<file path="config.mk">
export PLATFORM = asap7
export DESIGN_NAME = sum_bcd_display
export DESIGN_NICKNAME = d
export VERILOG_FILES = /design/src/rtl/sum_bcd_display.sv
export SDC_FILE = /design/constraint.sdc
export NUM_CORES = 1
export LEC_CHECK = 0
export BUFFER_PORTS_ARGS = -buffer_cell BUFx2_ASAP7_75t_R
export CAP_MARGIN = 20
export CORE_UTILIZATION = 53
export CORNER = BC
export DETAILED_ROUTE_END_ITERATION = 10
export PLACE_DENSITY = 0.78
export SLEW_MARGIN = 20
export SYNTH_ARGS = -nofsm -noshare
export SYNTH_HDL_FRONTEND = slang
export SYNTH_SLANG_ARGS = --single-unit
</file>
<file path="constraint.sdc">
# times in ps, capacitances in fF
create_clock -name clk -period 170 [get_ports clk]
set_clock_uncertainty 15 [all_clocks]
set_input_delay 42.5 -clock clk [delete_from_list [all_inputs] [get_ports clk]]
set_output_delay 42.5 -clock clk [all_outputs]
set_load 1 [all_outputs]
</file>
<file path="src/rtl/sum_bcd_display.sv">
// sum_bcd_display: display stage for an 8-bit binary result.
// A sequential double-dabble engine converts the value to three BCD digits,
// one shift per clock. The result drives registered 7-segment patterns for
// the units, tens and hundreds digits, with optional leading-zero blanking.
// No divider sits on the display outputs.
module sum_bcd_display #(
    parameter bit BLANK_LZ = 1'b1
) (
    input  logic        clk,
    input  logic        rst_a_n,
    input  logic        bin_valid,
    input  logic [7:0]  bin_in,
    output logic        busy,
    output logic        done,
    output logic [11:0] bcd_out,
    output logic [0:6]  unidades,
    output logic [0:6]  decenas,
    output logic [0:6]  centenas
);

    typedef enum logic [1:0] {
        IDLE  = 2'd0,
        SHIFT = 2'd1,
        LATCH = 2'd2
    } state_t;

    localparam logic [0:6] SEG_BLANK = 7'b1111111;
    localparam logic [0:6] SEG_ZERO  = 7'b0000001;
    // Tens and hundreds come out of reset blank when leading zeros are suppressed.
    localparam logic [0:6] SEG_LEAD_RST = BLANK_LZ ? SEG_BLANK : SEG_ZERO;

    state_t      state_q, state_d;
    logic [19:0] shift_q, shift_d;
    logic [3:0]  cnt_q, cnt_d;
    logic        done_q, done_d;
    logic [11:0] bcd_q, bcd_d;
    logic [0:6]  uni_q, uni_d;
    logic [0:6]  dec_q, dec_d;
    logic [0:6]  cen_q, cen_d;
    logic [19:0] adj;

    // Segment pattern for one BCD digit; index 0 is segment a, 0 means lit.
    function automatic logic [0:6] seg7(input logic [3:0] d);
        logic [0:6] s;
        case (d)
            4'd0:    s = 7'b0000001;
            4'd1:    s = 7'b1001111;
            4'd2:    s = 7'b0010010;
            4'd3:    s = 7'b0000110;
            4'd4:    s = 7'b1001100;
            4'd5:    s = 7'b0100100;
            4'd6:    s = 7'b0100000;
            4'd7:    s = 7'b0001111;
            4'd8:    s = 7'b0000000;
            4'd9:    s = 7'b0000100;
            default: s = 7'b1111111;
        endcase
        return s;
    endfunction

    // Double-dabble correction: a nibble of 5 or more gets 3 added before the shift.
    function automatic logic [3:0] add3(input logic [3:0] n);
        return (n >= 4'd5) ? n + 4'd3 : n;
    endfunction

    // All three BCD nibbles are corrected in parallel from their pre-add values.
    always_comb begin
        adj = {add3(shift_q[19:16]), add3(shift_q[15:12]), add3(shift_q[11:8]), shift_q[7:0]};
    end

    // Next-state logic: accept in IDLE, eight correct-and-shift steps, then latch the digits.
    always_comb begin
        state_d = state_q;
        shift_d = shift_q;
        cnt_d   = cnt_q;
        done_d  = 1'b0;
        bcd_d   = bcd_q;
        uni_d   = uni_q;
        dec_d   = dec_q;
        cen_d   = cen_q;
        case (state_q)
            IDLE: begin
                if (bin_valid) begin
                    shift_d = {12'h000, bin_in};
                    cnt_d   = 4'd0;
                    state_d = SHIFT;
                end
            end
            SHIFT: begin
                shift_d = {adj[18:0], 1'b0};
                cnt_d   = cnt_q + 4'd1;
                if (cnt_q == 4'd7) begin
                    state_d = LATCH;
                end
            end
            LATCH: begin
                bcd_d  = shift_q[19:8];
                done_d = 1'b1;
                uni_d  = seg7(shift_q[11:8]);
                dec_d  = seg7(shift_q[15:12]);
                cen_d  = seg7(shift_q[19:16]);
                if (BLANK_LZ) begin
                    // An inner zero stays visible: tens blank only with zero hundreds.
                    if (shift_q[19:16] == 4'd0) begin
                        cen_d = SEG_BLANK;
                        if (shift_q[15:12] == 4'd0) begin
                            dec_d = SEG_BLANK;
                        end
                    end
                end
                state_d = IDLE;
            end
            default: state_d = IDLE;
        endcase
    end

    // State and output registers; reset aborts any conversion in flight.
    always_ff @(posedge clk or negedge rst_a_n) begin
        if (!rst_a_n) begin
            state_q <= IDLE;
            shift_q <= 20'h00000;
            cnt_q   <= 4'd0;
            done_q  <= 1'b0;
            bcd_q   <= 12'h000;
            uni_q   <= SEG_ZERO;
            dec_q   <= SEG_LEAD_RST;
            cen_q   <= SEG_LEAD_RST;
        end else begin
            state_q <= state_d;
            shift_q <= shift_d;
            cnt_q   <= cnt_d;
            done_q  <= done_d;
            bcd_q   <= bcd_d;
            uni_q   <= uni_d;
            dec_q   <= dec_d;
            cen_q   <= cen_d;
        end
    end

    assign busy     = (state_q != IDLE);
    assign done     = done_q;
    assign bcd_out  = bcd_q;
    assign unidades = uni_q;
    assign decenas  = dec_q;
    assign centenas = cen_q;

endmodule

</file>
==> results.toml, run 1 <==
[outcome]
status = "finished with violations"
violations = "setup timing"

[floorplanning]
start_util = 0.5443
dieArea_um2 = 135.9
ios = 46
die_w_um = 11.66
die_h_um = 11.66
row_count = 35
core_um2 = 90.83

[synthesis]
seq_area_frac_synth = 0.4600
synth_warnings = 1
syn_area_per_cell_um2 = 0.1397
syn_inst = 354
synth_top_area_share = 0.4600
synth.distinct_cells = 32
ys_ff_latch = 60
synth_area_um2 = 49.44
yosysTopAreaCell = "DFFASRHQNx1"
synth_area_leaders = "DFFASRHQNx1 46%, AO21x1 7.3%, OA21x2 5.8%"

[global_routing]
grt_pass1_wl_mm = 1.745
grt-ovfl-total = 0
m2_usage = 0.2132
grt_pass1_vias = 3769
gr-usage-all-layers = 0.09803
use_m4 = 0.02897
busiest_layer = "M2"
grt_use_m3 = 0.2085
grt_max_degree = 39

[cts]
clock-root-buffer = "BUFx2"
cts_tree = "built"
cts_max_level = 3
insertion_delay_ps = 46
cts.sinks = 60
clockBufferDepth = 2
path_clk_slew_ps = 26
cts_made_buffers = 9

[power_and_ir_drop]
ir_worst_vdd_mv = 16.16
power_density_nw_per_um2 = 55200
total_power_w = 0.003871
p_leak_nw = 42.27

[setup_path]
rr_worst_depth = 7
arrival_ps = 134
timing.rr.end = "bcd_out[10]$_DFFE_PN0P_"
crit_required_ps = 113
worstPathMaxFanout = 2
end_kind = "output port"
reg2reg_setup_slack_ps = -11
start_kind = "flop"
r2r_start = "state_q[1]$_DFFE_PN0P_"
critPathKind = "reg2out"
slowest_stage = "DFFASRHQNx1"
max_stage_delay_ps = 50
path_cells = "BUFx6f > NAND2x2 > BUFx3"

[finish]
drive_above_1_share = 0.4379
regArea_um2 = 22.74
nets = 570
final_area_um2 = 70.13
diodes = 0
multi_input_area_um2 = 21.29
layoutNonFillerInstCount = 634
syn2layout_area_growth_pct = 41.85
fillers = 409

[timing]
max_clock_freq_mhz = 5209
setup_viol = 57
grt_setup_unrepaired = "true"
max_slew.worst_pin.slew_ps = 80.92
slew_viol_final = 0
fin_hold_ws_ps = 3.241
relSlewSlack = 0.7471
finalCriticalPeriod_ps = 192.0
setup_ws_ps = -21.98
hold_viol = 0
post-route-period-util = 1.129
final.setup.tns_ps = -281.9

[drt]
route.detailed.drc = 0
vias_per_cell = 6.603
drt-total-wl_mm = 1.137
num_vias = 4186
dr.pass1.iters = 4
drtAntennaViolNets = 0
wire_per_inst_um = 1.793
drtIter0Drc = 105

[placement]
placedCellCount = 548
place_area_um2 = 60.03
port-buffer-count = 45
place.gp.congestion = 0.5568
dp_hpwl_um = 695.9

[run]
maxCapViolations = 0

[hold_path]
hold_class = "in2async"
metal layers:
| metal | wire [um] | up-vias |
|---|---|---|
| M1 | - | 1545 |
| M2 | 374 | 2287 |
| M3 | 606 | 320 |
| M4 | 129 | 34 |
| M5 | 26 | 0 |
| M6 | 0 | 0 |
| M7 | 0 | - |
sequential cells by signal, summed over array words and instances, names as in the netlist:
name / count
unidades: 7
state_q: 2
centenas: 7
bcd_out: 12
done: 1
shift_q: 20
decenas: 7
cnt_q: 4
cell usage after synthesis (all sizes together):
library cell	instances
OR2	6
AND2	5
OA21	28
AOI211	3
OAI21	6
AOI21	13
XOR2	3
OAI22	5
OA211	12
NAND2	13
AO32	7
TIEHI	1
AO21	41
OR3	23
NAND3	1
AND4	7
BUF	29
INV	61
AND3	11
DFFASRHQN	60
AO221	4
MAJ	1
AOI22	3
AO22	2
NOR2	6
XNOR2	3
per-stage QoR:
step	setup slack (ps)	util
6_report	-21.98	0.7721
4_1_cts	-19.01	0.7327
3_5_place_dp	-4.510	0.6608
5_1_grt	-24.89	0.7721
3_3_place_gp	-1.418	0.6608
2_1_floorplan	-6.162	-
cell families after synthesis:
logic type | synth area share
AO/OA/AOI/OAI | 0.2713
XOR/XNOR | 0.01946
adder cells (fa/ha/maj) | 0.002654
buffers and inverters | 0.1135
flip-flops | 0.4600
other | 0.0008847
AND/OR/NAND/NOR | 0.1321
worst max path at each step:
stage                                      start                      to  slack, ps  cells past startpoint
after floorplan           state_q[0]$_DFFE_PN0P_  shift_q[4]$_DFFE_PN0P_         -6                      5
after global placement    state_q[0]$_DFFE_PN0P_  shift_q[2]$_DFFE_PN0P_         -1                      4
after detailed placement  state_q[0]$_DFFE_PN0P_  shift_q[3]$_DFFE_PN0P_         -5                      4
after CTS                 state_q[0]$_DFFE_PN0P_                    busy        -19                      3
after global routing      state_q[0]$_DFFE_PN0P_                    busy        -25                      3
final                     state_q[0]$_DFFE_PN0P_                    busy        -22                      3
final cells by class:
cell class / instances / share of cell area
Timing Repair inverter: 1 / 0.001040
Tie cell: 60 / 0.03742
Tap cell: 70 / 0.02911
Timing Repair Buffer: 163 / 0.2405
Inverter: 61 / 0.04033
Clock buffer: 14 / 0.02141
Clock inverter: 2 / 0.002287
Multi-Input combinational cell: 203 / 0.3035
Sequential cell: 60 / 0.3243
placed cells by master, fill, tap and decap left out, types with 2 or more instances in the layout:
cell type	netlist	layout
AO22x1	2	2
NOR2x1	6	6
AO221x1	4	4
BUFx12	0	3
AOI21x1	13	13
AND3x1	11	10
AND4x1	7	7
BUFx6f	8	38
XOR2x2	3	3
NAND2x1	12	9
AOI22x1	3	3
XNOR2x2	3	3
NAND2x2	1	4
OAI22x1	5	5
OAI21x1	6	6
INVx4	1	4
AND2x2	5	4
INVx3	2	3
OA21x2	28	28
OR2x2	6	6
DFFASRHQNx1	60	60
BUFx2	12	22
INVx1	57	57
AO32x1	7	7
TIEHIx1	1	60
AOI211x1	3	3
BUFx12f	0	3
OR3x1	23	23
AO21x1	41	41
OA211x2	12	12
BUFx3	9	110
repair_timing:
action                                  4_1_cts  5_1_grt
endpoints found under the hold margin        44        0
cloned                                        1        2
resized for setup                            32       38
pin swaps                                     4       11
setup buffers                                40       26
hold buffers                                  1        0
endpoints found under the setup margin       50       81
power by group:
part,switching (W),internal [W],total (W)
Sequential,0.000164,0.000859,0.00102
Combinational,0.00102,0.00141,0.00243
Clock,0.000204,0.000210,0.000414
Total,0.00139,0.00248,0.00387
critical path: cells and delay by family (launching register included):
family                 cells  cell delay, ps
DFF                        1              50
buffers and inverters      2              30
and+or+nand+nor            1               8
Power figures use the tool's default switching activity.
==> run 2: changes to the inputs <==
- CORE_UTILIZATION: 53 -> 40
- PLACE_DENSITY: 0.78 -> unset
==> run 2 against run 1 <==
Net effect: cell area is 3.6% lower; worst hold slack gained 1.4 ps; sequential power hardly changed; critical path depth increased by 1; combinational power down 7%; clock power increased by 13%; the flow still finishes with violations (setup timing); via count is 6.7% lower; sequential cell count unchanged; largest power group unchanged.
==> results.toml, run 2 (same netlist as run 1, synthesis figures left out) <==
[setup_path]
max_stage_delay_ps = 44
slowest_stage = "DFFASRHQNx1"
timing.rr.end = "centenas[1]$_DFFE_PN1P_"
cp_common_cell = "BUFx3"
crit_family = "buffers and inverters"
critPathKind = "reg2out"
r2r_start = "shift_q[18]$_DFFE_PN0P_"
arrival_ps = 140
crit_required_ps = 113
rr_worst_depth = 5
worst-path-buf-inv = 3
reg2reg_setup_slack_ps = -0.8
start_kind = "flop"
worstPathMaxFanout = 2
path_cells = "BUFx3 > BUFx6f > NAND2x2 > BUFx3"
end_kind = "output port"

[global_routing]
grt-ovfl-total = 0
gr-usage-all-layers = 0.07394
grt_max_degree = 42
grt_pass1_vias = 3479
grt_pass1_wl_mm = 1.671

[drt]
dr_wl_m3_um = 514
drt-total-wl_mm = 1.048
wire_per_inst_um = 1.690
route.detailed.drc = 0
route.m4.wl_um = 90
wl_m2_um = 412
vias_per_cell = 6.297
drtAntennaViolNets = 0
drtIter0Drc = 49
num_vias = 3904
dr.pass1.iters = 4

[floorplanning]
dieArea_um2 = 172.1
core_um2 = 119.6
die_w_um = 13.12
ios = 46
die_h_um = 13.12
row_count = 40
start_util = 0.4135

[cts]
cts_max_level = 3
clockBufferDepth = 2
cts.sinks = 60
cts_tree = "built"
cts_made_buffers = 9
insertion_delay_ps = 46
path_clk_slew_ps = 15
clock-root-buffer = "BUFx4"

[finish]
largest-register = "shift_q"
layout_commonest_cell = "BUFx3"
largest_reg_flops = 20
layoutNonFillerInstCount = 620
final_cell_mix = "99 x BUFx3, 60 x DFFASRHQNx1, 60 x TIEHIx1"
nets = 547
diodes = 0
syn2layout_area_growth_pct = 36.80
drive_above_1_share = 0.4130

[outcome]
violations = "setup timing"
status = "finished with violations"

[timing]
grt_setup_unrepaired = "true"
relSlewSlack = 0.6990
fin_hold_ws_ps = 4.594
setup_viol = 3
post-route-period-util = 1.162
hold_viol = 0
max_clock_freq_mhz = 5064
final.setup.tns_ps = -28.74
setup_ws_ps = -27.48
max_slew.worst_pin.slew_ps = 96.33
finalCriticalPeriod_ps = 197.5
slew_viol_final = 0

[placement]
dp_hpwl_um = 712.8
port-buffer-count = 45
place.gp.congestion = 0.5431
placedCellCount = 559

[hold_path]
hold_class = "in2async"

[power_and_ir_drop]
total_power_w = 0.003747
ir_worst_vdd_mv = 21.47
power_density_nw_per_um2 = 55390
p_leak_nw = 38.42

[run]
maxCapViolations = 0
-- run 2: routing by layer --
metal  part of all wire  vias up  global-route usage
M2                 0.39     2142              0.1708
M6                    0        0                   0
M1                    -     1498                   -
M7                    0        -                   0
M3                 0.49      227              0.1425
M4                0.086       37             0.02169
M5                0.030        0             0.02819
-- run 2: power by group --
group	leakage, nW	switching (W)	internal (W)	total, W
Clock	1.60	0.000184	0.000283	0.000467
Sequential	6.73	0.000160	0.000863	0.00102
Combinational	30.1	0.000964	0.00129	0.00226
Total	38.4	0.00131	0.00244	0.00375
-- run 2: worst min-delay path, stage by stage --
cell    delay [ps]
BUFx2           10
BUFx2           13
BUFx6f          18
-- run 2: stage by stage --
step | util | cell area [um2] | worst slack, ps
floorplan | - | 52.21 | -6.162
global placement | 0.5038 | 60.23 | -0.9205
detailed placement | 0.5038 | 60.23 | -3.734
CTS | 0.5394 | 64.49 | -28.46
global route | 0.5657 | 67.64 | -32.61
finish | 0.5657 | 67.64 | -27.48
-- run 2: area by class of cell --
cell class                      instances  area [um2]
Sequential cell                        60       22.74
Timing Repair Buffer                  140       13.72
Tap cell                               80       2.333
Tie cell                               60       2.624
Inverter                               61       2.829
Multi-Input combinational cell        203       21.33
Clock buffer                           15       1.968
Fill cell                             652       51.92
Timing Repair inverter                  1     0.08748
-- run 2: worst max-delay path by stage --
stage | from | to | cells after the start | slack [ps]
after floorplan | state_q[0]$_DFFE_PN0P_ | shift_q[4]$_DFFE_PN0P_ | 5 | -6
after global placement | state_q[0]$_DFFE_PN0P_ | bcd_out[4]$_DFFE_PN0P_ | 5 | -0.9
after detailed placement | state_q[0]$_DFFE_PN0P_ | bcd_out[3]$_DFFE_PN0P_ | 5 | -4
after CTS | state_q[1]$_DFFE_PN0P_ | busy | 4 | -28
after global routing | state_q[1]$_DFFE_PN0P_ | busy | 4 | -33
final | state_q[1]$_DFFE_PN0P_ | busy | 4 | -27
-- run 2: repair_timing --
item	in CTS	in global routing
setup buffers	19	23
gates resized for setup	19	42
endpoints found under the hold margin	21	0
gates cloned	0	4
pin swaps	1	10
hold buffers	1	0
endpoints found under the setup margin	45	60
==> run 3: changes to the inputs <==
- BUFFER_PORTS_ARGS: -buffer_cell BUFx2_ASAP7_75t_R -> unset
- CORE_UTILIZATION: 40 -> 55
- DONT_BUFFER_PORTS: unset -> 1
- PLACE_DENSITY: unset -> 0.76
==> run 3 against run 2 <==
Net effect: the run still ends with setup timing unresolved; core utilization increased by 15 points; register-to-register slack got worse by 9 ps; cell area down 8.5%; worst hold slack better by 1.4 ps; cell count fell by 12%; routed wire length fell by 5.9%; sequential cell count is the same; critical path depth is 3 higher; largest cell class unchanged; sequential power is essentially flat; combinational power decreased by 15%; clock power fell by 13%.
==> results.toml, run 3 (same netlist as run 1, synthesis figures left out) <==
[setup_path]
arrival_ps = 196
end_kind = "flop"
worstPathMaxFanout = 7
crit_required_ps = 186
start_kind = "flop"
critPathKind = "reg2reg"
reg2reg_setup_slack_ps = -10

[drt]
num_vias = 3648
dr.pass1.iters = 4
drt-total-wl_um = 986
route.detailed.drc = 0
wire_per_inst_um = 1.806
drtAntennaViolNets = 0
drtIter0Drc = 147
vias_per_cell = 6.681

[finish]
largest_reg_flops = 20
syn2layout_area_growth_pct = 25.15
nets = 485
multi_input_area_um2 = 21.42
diodes = 0
final_cell_mix = "60 x DFFASRHQNx1, 60 x TIEHIx1, 56 x INVx1"
drive_above_1_share = 0.3431
regArea_um2 = 22.74
final_core_util = 0.7133
fillers = 422
largest-register = "shift_q"

[placement]
port-buffer-count = 0
pre_cts_ws_ps = -5.346
dp_hpwl_um = 668.9
place.gp.congestion = 0.5346

[timing]
post-route-period-util = 1.059
setup_viol = 33
hold_viol = 0
slew_viol_final = 0
relSlewSlack = 0.2921
max_clock_freq_mhz = 5557
max_slew.worst_pin.slew_ps = 226.5
setup_ws_ps = -9.948
grt_setup_unrepaired = "true"
finalCriticalPeriod_ps = 179.9

[global_routing]
grt_max_degree = 61
grt-ovfl-total = 0
grt_pass1_vias = 3366
gr-usage-all-layers = 0.09260
grt_pass1_wl_mm = 1.612

[floorplanning]
die_w_um = 11.48
start_util = 0.5699
dieArea_um2 = 131.8
ios = 46
row_count = 34
core_um2 = 86.75
die_h_um = 11.48

[power_and_ir_drop]
p_leak_nw = 33.92
ir_worst_vdd_mv = 13.08
power_density_nw_per_um2 = 54210

[cts]
cts_max_level = 3
cts_tree = "built"
insertion_delay_ps = 45
cts.sinks = 60
clockBufferDepth = 2
cts_made_buffers = 9
path_clk_slew_ps = 23
clock-root-buffer = "BUFx2"

[hold_path]
hold_class = "in2reg"

[outcome]
violations = "setup timing"
status = "finished with violations"

[run]
maxCapViolations = 0
==> run 3: cell count changes in the layout (fill, tap and decap cells not counted), moves of 2 or more <==
cell / before / now
BUFx3: 99 / 41
BUFx4: 9 / 0
BUFx2: 13 / 19
BUFx8: 6 / 2
BUFx6f: 24 / 21
BUFx12: 0 / 2
BUFx12f: 1 / 3
==> run 3: cell type report <==
type                       count  share of cell area
sequential                    60              0.3676
multi-input combinational    203              0.3461
timing repair buffer          79              0.1395
inverter                      61             0.04571
tie                           60             0.04241
tap                           68             0.03205
clock buffer                  13             0.02380
clock inverter                 2            0.002828
==> run 3: stage by stage <==
stage / cell area [um2] / total power [W] / hold WS, ps / std cells / setup TNS [ps]
2_1_floorplan: 52.21 / 0.002484 / 1.708 / 413 / -24.33
3_3_place_gp: 55.78 / 0.002718 / 17.13 / 496 / -14.25
3_5_place_dp: 55.78 / 0.002739 / 12.67 / 496 / -41.89
4_1_cts: 60.73 / 0.003285 / 0.01164 / 539 / -45.41
5_1_grt: 61.88 / 0.003462 / 3.146 / 546 / -199.2
6_report: 61.88 / 0.003354 / 6.034 / 546 / -132.4
==> run 3: critical path: stages, from the launching register on <==
cell	delay [ps]
DFFASRHQNx1	50
BUFx3	20
INVx4	8
NAND2x2	10
INVx3	11
BUFx6f	16
AND4x1	20
AO21x1	12
==> run 3: path summary, 6_finish.rpt <==
kind / from / end / cells past startpoint
worst max register to register: state_q[1]$_DFFE_PN0P_ / decenas[0]$_DFFE_PN1P_ / 7
worst min register to register: unidades[3]$_DFFE_PN0P_ / unidades[3]$_DFFE_PN0P_ / 1
max in group asynchronous: rst_a_n / unidades[6]$_DFFE_PN1P_ / 1
worst max-delay path: state_q[1]$_DFFE_PN0P_ / decenas[0]$_DFFE_PN1P_ / 7
worst min-delay path: bin_in[0] / shift_q[0]$_DFFE_PN0P_ / 3
min in group asynchronous: rst_a_n / shift_q[0]$_DFFE_PN0P_ / 1
==> run 3: per-layer routing <==
metal | GRT usage | wire length [um] | up-vias
M7 | 0 | 0 | -
M6 | 0 | 0 | 0
M5 | 0.02674 | 26 | 0
M4 | 0.02615 | 96 | 32
M3 | 0.1846 | 494 | 232
M2 | 0.2162 | 368 | 2010
M1 | - | - | 1374
==> run 3: power breakdown <==
| group | internal, W | switching [W] |
|---|---|---|
| Combinational | 0.00102 | 0.000890 |
| Sequential | 0.000861 | 0.000173 |
| Clock | 0.000209 | 0.000199 |
| Total | 0.00209 | 0.00126 |
==> run 3: timing repair <==
item                                   4_1_cts  5_1_grt
setup endpoints to repair                   29       51
gates cloned                                 1        0
hold buffers                                 9        1
gates resized for setup                     16       15
endpoints found under the hold margin       67        1
setup buffers                               18        6
pin swaps                                    5       13
